**src/rtl/mem_port_arbiter.sv**
```systemverilog
// Shares one single-ported SRAM between the fetch (im) and data (dm) ports.
// Data wins by default; a saturating wait counter bounds fetch starvation.
module mem_port_arbiter #(
    parameter int AW       = 15,
    parameter int RD_LAT   = 1,
    parameter int MAX_WAIT = 3
) (
    input  logic          clk,
    input  logic          reset,
    input  logic          dm_req,
    input  logic          dm_we,
    input  logic [3:0]    dm_be,
    input  logic [31:0]   dm_addr,
    input  logic [31:0]   dm_wdata,
    output logic          dm_gnt,
    output logic          dm_rvalid,
    input  logic          im_req,
    input  logic [31:0]   im_addr,
    output logic          im_gnt,
    output logic          im_rvalid,
    output logic [31:0]   rdata,
    output logic          sram_ce,
    output logic [3:0]    sram_we,
    output logic [AW-1:0] sram_addr,
    output logic [31:0]   sram_wdata,
    input  logic [31:0]   sram_rdata
);
    localparam int WW = $clog2(MAX_WAIT + 1);

    logic [WW-1:0]     r_wait_cnt;
    logic [RD_LAT-1:0] r_tag_valid;
    logic [RD_LAT-1:0] r_tag_owner;

    logic w_im_forced;
    logic w_dm_gnt;
    logic w_im_gnt;
    logic w_ce;
    logic w_dm_store;
    logic w_unused;

    // Fetch takes the slot only once it has been denied MAX_WAIT times in a row.
    assign w_im_forced = im_req & (r_wait_cnt == WW'(MAX_WAIT));
    assign w_dm_gnt    = ~reset & dm_req & ~w_im_forced;
    assign w_im_gnt    = ~reset & im_req & ~w_dm_gnt;
    assign w_ce        = w_dm_gnt | w_im_gnt;
    assign w_dm_store  = w_dm_gnt & dm_we;

    always_ff @(posedge clk or posedge reset) begin
        if (reset) begin
            r_wait_cnt <= '0;
        end else if (~im_req | w_im_gnt) begin
            r_wait_cnt <= '0;
        end else if (r_wait_cnt != WW'(MAX_WAIT)) begin
            r_wait_cnt <= r_wait_cnt + 1'b1;
        end
    end

    // Tag pipeline mirrors the SRAM read latency; owner 1 = dm, 0 = im.
    always_ff @(posedge clk or posedge reset) begin
        if (reset) begin
            r_tag_valid <= '0;
            r_tag_owner <= '0;
        end else begin
            r_tag_valid[0] <= w_ce & ~w_dm_store;
            r_tag_owner[0] <= w_dm_gnt;
            for (int i = 1; i < RD_LAT; i++) begin
                r_tag_valid[i] <= r_tag_valid[i-1];
                r_tag_owner[i] <= r_tag_owner[i-1];
            end
        end
    end

    assign dm_gnt     = w_dm_gnt;
    assign im_gnt     = w_im_gnt;
    assign sram_ce    = w_ce;
    assign sram_we    = w_dm_store ? dm_be : 4'b0000;
    assign sram_addr  = w_dm_gnt ? dm_addr[AW+1:2] : im_addr[AW+1:2];
    assign sram_wdata = dm_wdata;
    assign rdata      = sram_rdata;

    assign dm_rvalid  = ~reset & r_tag_valid[RD_LAT-1] &  r_tag_owner[RD_LAT-1];
    assign im_rvalid  = ~reset & r_tag_valid[RD_LAT-1] & ~r_tag_owner[RD_LAT-1];

    // High address bits alias and byte-offset bits are meaningless for word access.
    assign w_unused = ^{dm_addr[31:AW+2], dm_addr[1:0], im_addr[31:AW+2], im_addr[1:0]};

endmodule

```
**config.mk**
```make
export PLATFORM = ihp-sg13g2
export DESIGN_NAME = mem_port_arbiter
export DESIGN_NICKNAME = d
export VERILOG_FILES = /design/src/rtl/mem_port_arbiter.sv
export SDC_FILE = /design/constraint.sdc
export NUM_CORES = 1
export LEC_CHECK = 0
export CORE_AREA = 18 18 81 84
export DETAILED_ROUTE_END_ITERATION = 10
export DIE_AREA = 0 0 99 102
export DONT_BUFFER_PORTS = 1
export PLACE_DENSITY = 0.58
export RECOVER_POWER = 100
export REMOVE_ABC_BUFFERS = 1
export SLEW_MARGIN = 10
export SYNTH_ARGS = -nofsm -noshare
export SYNTH_HDL_FRONTEND = slang
export SYNTH_SLANG_ARGS = --single-unit
```
**constraint.sdc**
```tcl
create_clock -name clk -period 0.85 [get_ports clk]
set_input_delay 0.17 -clock clk [delete_from_list [all_inputs] [get_ports clk]]
set_output_delay 0.17 -clock clk [all_outputs]
set_load 0.005 [all_outputs]
```
==> impl_metrics.csv, run 1 <==
group,metric,value,unit
synthesis,synthesis.area,0.00125,sq mm
power_and_ir_drop,power_density,591,mW/mm^2
floorplanning,initial_utilization,0.311,
clock_network,htree_levels,1,
worst_setup_path,cp.arrival,0.87,ns
route,drc,0,
route,wl_per_cell,148,um
finish,diodes,0,
global_route,grt_pass1_vias,537,
route,totalWireLength,8900,um
sta,grt_setup_unrepaired,"true",
sta,relSlewSlack,0.952,
clock_network,postCtsHoldBufs,0,
clock_network,clock-sinks,4,
floorplanning,dieArea,0.0101,sq mm
route,wl_metal3,3840,um
power_and_ir_drop,p_leak,197,nW
route,metal4_length,893,um
global_route,gr-usage-metal3,0.163,
route,antenna_left,0,
synthesis,synth_seq_cells,4,
placed_design,portBuffers,0,
finish,layout_common_cells,"mux2_1, and2_1, buf_1",
sta,final.min_clock_period,1.04,ns
finish,drive_above_1_share,0.317,
route,drt_iter0_markers,129,
worst_setup_path,end_kind,"output port",
placed_design,pre_cts_slack,-0.0687,ns
finish,fill_cells,299,
status,violations,"negative setup slack",
sta,finClkSkew,0.00226,ns
global_route,gr-total-overflow,0,
route,wl_metal2,3920,um
power_and_ir_drop,peakVddDrop,1.41,mV
clock_network,clk_latency,0.14,ns
floorplanning,die_h,102,um
synthesis,synthCells,112,
placed_design,dp.cells,53,
worst_hold_path,hp-class,"in2reg",
global_route,grt_max_degree,8,
global_route,grt.metal2_usage,0.250,
worst_setup_path,critPathLaunchType,"register",
clock_network,cts_tree,"built",
route,routed_via_density,11.2,
finish,fin_util,0.223,
placed_design,dp_hpwl,8180,um
finish,final_common_cell,"mux2_1",
synthesis,syn-mean-instance-area,11.1,sq um
floorplanning,core_area,0.00401,sq mm
sta,slew_viol_final,0,
global_route,use_metal4,0.0461,
sta,max_freq,963,MHz
sta,fin_crit_sh,1.22,
clock_network,cts.clk_slew.worst_paths,0.03,ns
clock_network,cts-root-buf,"buf_2",
worst_setup_path,critPathKind,"reg2out",
floorplanning,io_pins,225,
synthesis,synth_cell_types,18,
global_route,grtUsageTotal,0.111,
route,vias,674,
synthesis,yosys_warnings,1,
sta,drv_fanout,0,
floorplanning,die_x,99,um
worst_setup_path,critPathRequiredTime,0.68,ns
clock_network,cts_buffer_depth,2,
run,cap_violations,0,
sta,whs,0.118,ns
placed_design,finalWeightedCongestion,0.649,
global_route,busiest_layer,"Metal2",
status,outcome,"finished with violations",
worst_setup_path,worstPathMaxFanout,6,
finish,layout.nets,199,
sta,hold_viol,0,
sta,setup_ws,-0.188,ns
global_route,antenna_found_initial,0,
synthesis,synth_seq_area_share,0.157,
finish,fin_cells,60,
floorplanning,taps,0,
sta,setup_viol,21,
clock_network,cts_buffers,3,
route,drtPass1Iterations,7,
sta,fin_setup_tns,-3.11,ns
global_route,grt_pass1_wl,9610,um
sta,worst_pin_slew,0.121,ns
finish,area.growth.synth_to_final,-28.5,%
floorplanning,row_count,17,
kinds of logic after synthesis:
logic type / Yosys count / synth area share
buf+inv: 69 / 0.440
simple gates: 20 / 0.144
flops: 4 / 0.157
mux: 15 / 0.227
compound gates: 4 / 0.0320
critical path: stages (launching register included):
cell and delay (ns):
dfrbpq_1 0.19, and3_1 0.13, or2_2 0.13, buf_8 0.10, mux2_2 0.19
final timing paths:
path | from | endpoint | slack [ns] | cells past startpoint
max | r_wait_cnt[1] | sram_addr[10] | -0.19 | 4
min | im_req | r_wait_cnt[0] | 0.12 | 1
max reg2reg | r_wait_cnt[1] | r_tag_valid | 0.03 | 7
min reg2reg | r_wait_cnt[1] | r_wait_cnt[1] | 0.42 | 3
max in group asynchronous | reset | r_wait_cnt[1] | 0.59 | 1
min in group asynchronous | reset | r_tag_owner | 0.24 | 1
routing by layer:
layer | vias up | part of all wire
Metal1 | 189 | -
Metal2 | 317 | 0.44
Metal3 | 72 | 0.43
Metal4 | 96 | 0.10
Metal5 | - | 0.028
registers in the layout (all words and copies together) (netlist names):
register and count:
r_tag_owner 1, r_wait_cnt 2, r_tag_valid 1
synth_stat cells (all sizes together):
master / n / area (sq um)
nor3: 2 / 18.1
nor2b: 2 / 18.1
a21oi: 1 / 9.07
buf: 66 / 533
dfrbpq: 4 / 196
nand2b: 1 / 14.5
and2: 7 / 63.5
or2: 1 / 9.07
nand2: 2 / 14.5
nor2: 4 / 29.0
inv: 3 / 16.3
mux2: 15 / 283
a21o: 1 / 12.7
o21ai: 2 / 18.1
and3: 1 / 12.7
metrics by stage:
stage	area (sq um)	power, mW
final	893	0.528
after global routing	893	0.553
after CTS	869	0.521
after detailed placement	775	0.392
after global placement	775	0.391
after floorplan	715	0.357
power by group:
group / internal, mW / switching, mW / total [mW]
Clock: 0.0689 / 0.0500 / 0.119
Combinational: 0.0749 / 0.0596 / 0.135
Sequential: 0.270 / 0.00360 / 0.274
area by class of cell:
cell class,instances,area (sq um),area share
Clock buffer,3,27.2,0.0305
Inverter,3,21.8,0.0244
Timing Repair Buffer,11,131,0.146
Sequential cell,4,198,0.222
Multi-Input combinational cell,39,515,0.577
timing repair:
item / CTS / global route
endpoints found under the setup margin: 21 / 21
resized for setup: 9 / 5
pin swaps: 8 / 3
setup buffers: 4 / 2
(Power assumes the default switching activity.)
==> run 2, diff against run 1 <==
--- a/config.mk
+++ b/config.mk
@@ -6,6 +6,7 @@
 export NUM_CORES = 1
 export LEC_CHECK = 0
 export CORE_AREA = 18 18 81 84
+export CTS_BUF_LIST = sg13g2_buf_4 sg13g2_buf_8 sg13g2_buf_16
 export DETAILED_ROUTE_END_ITERATION = 10
 export DIE_AREA = 0 0 99 102
 export DONT_BUFFER_PORTS = 1
==> impl_metrics.csv, run 2 (synthesis results as in run 1) <==
group,metric,value,unit
status,outcome,"finished with violations",
status,violations,"negative setup slack",
global_route,grtUsageTotal,0.111,
worst_setup_path,worstReg2RegEnd,"r_tag_valid",
floorplanning,io_pins,225,
global_route,use_metal4,0.0461,
floorplanning,die_h,102,um
global_route,grt_max_degree,8,
worst_setup_path,rr_worst_depth,7,
floorplanning,taps,0,
route,vias,692,
finish,largest_register_ffs,2,
power_and_ir_drop,power_density,648,mW/mm^2
placed_design,portBuffers,0,
sta,fin_setup_tns,-3.34,ns
route,antenna_left,0,
sta,drv_fanout,0,
floorplanning,die_x,99,um
run,cap_violations,0,
finish,fill_cells,300,
worst_hold_path,hold_start,"im_req",
finish,final_common_cell,"mux2_1",
finish,area.growth.synth_to_final,-27.2,%
route,drc,0,
sta,finClkSkew,0.00107,ns
floorplanning,row_count,17,
sta,fin_crit_sh,1.23,
placed_design,dp_hpwl,8180,um
finish,top_regs,"r_wait_cnt x2, r_tag_owner x1, r_tag_valid x1",
floorplanning,core_area,0.00401,sq mm
sta,relSlewSlack,0.952,
sta,setup_ws,-0.197,ns
clock_network,cts_tree,"built",
worst_setup_path,critPathRequiredTime,0.68,ns
global_route,grt_pass1_vias,537,
floorplanning,dieArea,0.0101,sq mm
floorplanning,initial_utilization,0.311,
finish,fin_area,909,sq um
power_and_ir_drop,peakVddDrop,1.37,mV
route,totalWireLength,8910,um
global_route,grt.metal2_usage,0.250,
sta,grt_setup_unrepaired,"true",
global_route,grt_pass1_wl,9610,um
worst_setup_path,regToRegSetupSlack,0.03,ns
sta,hold_viol,0,
placed_design,postPlaceCellArea,775,sq um
clock_network,clock-sinks,4,
worst_hold_path,hp-class,"in2reg",
worst_setup_path,worstPathMaxFanout,6,
sta,final.min_clock_period,1.05,ns
clock_network,cts.clk_slew.worst_paths,0.03,ns
clock_network,clk_latency,0.15,ns
finish,layout.nets,199,
route,drtPass1Iterations,6,
global_route,gr-total-overflow,0,
worst_hold_path,min_path_cells,1,
clock_network,postCtsHoldBufs,0,
clock_network,cts-root-buf,"buf_4",
finish,diodes,0,
clock_network,cts_buffer_depth,2,
sta,slew_viol_final,0,
worst_setup_path,r2r_start,"r_wait_cnt[1]",
sta,max_freq,955,MHz
placed_design,pre_cts_slack,-0.0687,ns
clock_network,cts_buffers,3,
worst_hold_path,whs_endpoint,"r_wait_cnt[0]",
worst_setup_path,cp.arrival,0.88,ns
route,drt_iter0_markers,117,
worst_setup_path,critPathKind,"reg2out",
route,routed_via_density,11.5,
global_route,gr-usage-metal3,0.163,
clock_network,htree_levels,1,
finish,drive_above_1_share,0.317,
power_and_ir_drop,p_leak,195,nW
finish,layout_common_cells,"mux2_1, and2_1, buf_1",
finish,registers.top_by_ff_count,"r_wait_cnt",
worst_setup_path,critPathLaunchType,"register",
placed_design,finalWeightedCongestion,0.649,
route,wl_per_cell,149,um
sta,setup_viol,21,
global_route,busiest_layer,"Metal2",
sta,worst_pin_slew,0.121,ns
worst_setup_path,end_kind,"output port",
global_route,antenna_found_initial,0,
run 2: cell count changes in the layout (fill, tap and decap cells not counted):
cell	change
buf_2	-3
buf_4	+3
run 2: final cells by class:
type | instances | area [sq um] | share of cell area
clock buffer | 3 | 43.5 | 0.0479
timing repair buffer | 11 | 131 | 0.144
inverter | 3 | 21.8 | 0.0240
multi-input combinational | 39 | 515 | 0.567
sequential | 4 | 198 | 0.218
run 2: critical path, cell delays in order (launching register included):
cell and delay, ns:
dfrbpq_1 0.18, and3_1 0.13, or2_2 0.12, buf_8 0.10, mux2_2 0.19
run 2: routing by layer:
layer	wire length, um	vias up	share of wire
Metal4	925	82	0.10
Metal2	3880	335	0.44
Metal3	3930	86	0.44
Metal1	-	189	-
Metal5	176	-	0.020
run 2: per-stage QoR:
stage / power (mW) / utilization / std cells / hold slack, ns
final: 0.589 / 0.227 / 60 / 0.101
after global routing: 0.614 / 0.227 / 60 / 0.102
after CTS: 0.584 / 0.221 / 59 / 0.103
after detailed placement: 0.392 / 0.193 / 53 / 0.270
after global placement: 0.391 / 0.193 / 53 / 0.262
after floorplan: 0.357 / - / 46 / 0.257
run 2: worst max-delay path by stage:
| stage | slack (ns) | start | cells after the start | endpoint |
|---|---|---|---|---|
| after global routing | -0.24 | r_wait_cnt[1] | 4 | sram_addr[10] |
| after global placement | -0.08 | r_wait_cnt[1] | 4 | sram_addr[2] |
| after floorplan | -0.18 | r_wait_cnt[1] | 3 | sram_addr[0] |
| after detailed placement | -0.07 | r_wait_cnt[1] | 4 | sram_addr[2] |
| after CTS | -0.20 | r_wait_cnt[1] | 4 | sram_addr[9] |
| final | -0.20 | r_wait_cnt[1] | 4 | sram_addr[10] |
run 2: power breakdown:
group          switching, mW  total, mW  internal [mW]
Sequential           0.00369      0.274          0.271
Clock                 0.0522      0.180          0.128
Combinational         0.0595      0.134         0.0749
run 2: what timing repair did:
item                       CTS  global route
setup endpoints to repair   21            21
pin swaps                    8             3
setup buffers                4             2
resized for setup            9             5
cloned                       0             0
==> run 3, diff against run 2 <==
==> constraint.sdc (replaced) <==
create_clock -name clk -period 0.85 [get_ports clk]
set_input_delay 0.1275 -clock clk [delete_from_list [all_inputs] [get_ports clk]]
set_output_delay 0.1275 -clock clk [all_outputs]
set_load 0.005 [all_outputs]
==> impl_metrics.csv, run 3 (synthesis results as in run 1) <==
group,metric,value,unit
finish,fin_util,0.237,
finish,fill_cells,296,
power_and_ir_drop,p_total,601,uW
worst_hold_path,hold_start,"im_req",
floorplanning,io_pins,225,
clock_network,postCtsHoldBufs,0,
sta,final.min_clock_period,1.01,ns
floorplanning,dieArea,0.0101,sq mm
sta,relSlewSlack,0.951,
worst_setup_path,critPathRequiredTime,0.72,ns
worst_hold_path,hp-class,"in2reg",
finish,largest_register_ffs,2,
clock_network,cts_buffer_depth,2,
floorplanning,initial_utilization,0.311,
floorplanning,die_x,99,um
worst_setup_path,r2r_start,"r_wait_cnt[1]",
global_route,grt_pass1_vias,530,
sta,max_freq,993,MHz
worst_setup_path,end_kind,"output port",
route,wl_per_cell,151,um
worst_setup_path,critPathKind,"reg2out",
global_route,grt_pass1_wl,9610,um
clock_network,clock-sinks,4,
finish,final_common_cell,"mux2_1",
floorplanning,die_h,102,um
global_route,grt_max_degree,8,
route,wl_metal2,4050,um
finish,fin_cells,60,
sta,whs,0.0565,ns
worst_hold_path,whs_endpoint,"r_wait_cnt[0]",
floorplanning,row_count,17,
power_and_ir_drop,power_density,632,mW/mm^2
worst_hold_path,min_path_cells,1,
global_route,gr-total-overflow,0,
clock_network,clk_latency,0.16,ns
worst_setup_path,rr_worst_depth,6,
finish,drive_above_1_share,0.317,
sta,setup_ws,-0.157,ns
route,drtPass1Iterations,7,
worst_setup_path,worstReg2RegEnd,"r_tag_valid",
route,wl_metal3,4000,um
sta,grt_setup_unrepaired,"true",
sta,finClkSkew,0.00177,ns
global_route,antenna_found_initial,0,
route,drt_iter0_markers,133,
sta,slew_viol_final,0,
finish,layout.nets,199,
clock_network,cts_buffers,3,
placed_design,finalWeightedCongestion,0.649,
finish,diodes,0,
run,cap_violations,0,
route,metal4_length,816,um
finish,layout_common_cells,"mux2_1, and2_1, mux2_2, buf_1, nor2_1",
floorplanning,core_area,0.00401,sq mm
placed_design,portBuffers,0,
sta,setup_viol,21,
power_and_ir_drop,p_leak,194,nW
sta,drv_fanout,0,
route,totalWireLength,9080,um
power_and_ir_drop,peakVddDrop,0.964,mV
route,vias,704,
finish,top_regs,"r_wait_cnt x2, r_tag_owner x1, r_tag_valid x1",
finish,area.growth.synth_to_final,-23.8,%
worst_setup_path,regToRegSetupSlack,0.06,ns
route,routed_via_density,11.7,
status,outcome,"finished with violations",
sta,worst_pin_slew,0.124,ns
clock_network,htree_levels,1,
clock_network,cts-root-buf,"buf_4",
status,violations,"negative setup slack",
sta,fin_crit_sh,1.19,
clock_network,cts.clk_slew.worst_paths,0.03,ns
sta,hold_viol,0,
clock_network,cts_tree,"built",
finish,registers.top_by_ff_count,"r_wait_cnt",
placed_design,dp.cells,52,
route,antenna_left,0,
worst_setup_path,critPathLaunchType,"register",
worst_setup_path,cp.arrival,0.88,ns
floorplanning,taps,0,
route,drc,0,
placed_design,dp_hpwl,8170,um
worst_setup_path,worstPathMaxFanout,6,
global_route,grtUsageTotal,0.111,
==> run 3: cell count changes in the layout (fill, tap and decap cells not counted) <==
cell	previous run	this run
buf_1	7	6
buf_16	0	1
inv_4	1	0
inv_8	0	1
nand2_1	1	2
nand2_2	1	0
==> run 3: worst max-delay path by stage <==
stage	start	endpoint	slack, ns	cells past startpoint
final	r_wait_cnt[1]	sram_addr[10]	-0.16	4
after global routing	r_wait_cnt[1]	sram_addr[13]	-0.20	4
after CTS	r_wait_cnt[1]	sram_addr[7]	-0.16	4
after detailed placement	r_wait_cnt[1]	sram_addr[2]	-0.03	4
after global placement	r_wait_cnt[1]	sram_addr[2]	-0.04	4
after floorplan	r_wait_cnt[1]	sram_addr[0]	-0.14	3
==> run 3: timing repair <==
action	CTS	global route
pin swaps	7	6
setup endpoints to repair	21	21
setup buffers	1	5
resized for setup	8	9
==> run 3: area by class of cell <==
class                   instances  area, sq um  share of cell area
inverters                       3         29.0              0.0305
multi-input cells              39          512               0.538
flip-flops and latches          4          198               0.208
repair buffers                 11          169               0.177
clock buffers                   3         43.5              0.0458
==> run 3: routing by layer <==
metal / vias up / part of all wire / GRT usage
Metal5: - / 0.024 / 0
Metal4: 90 / 0.090 / 0.0461
Metal3: 80 / 0.44 / 0.162
Metal2: 344 / 0.45 / 0.250
Metal1: 190 / - / -
==> run 3: per-stage QoR <==
stage          setup WS [ns]  TNS (ns)  instance area [sq um]
2_1_floorplan         -0.137     -1.91                    715
3_3_place_gp         -0.0398    -0.481                    767
3_5_place_dp         -0.0274    -0.211                    767
4_1_cts               -0.159     -2.71                    860
5_1_grt               -0.202     -3.68                    951
6_report              -0.157     -2.65                    951
==> run 3: where the power goes <==
group | internal [mW] | switching, mW
Sequential | 0.270 | 0.00317
Combinational | 0.0841 | 0.0606
Clock | 0.128 | 0.0545
Total | 0.483 | 0.118
==> run 3: worst max-delay path, cell delays in order, from the launching register on <==
cell	delay, ns
dfrbpq_2	0.18
and3_1	0.13
or2_2	0.13
buf_8	0.10
mux2_2	0.19
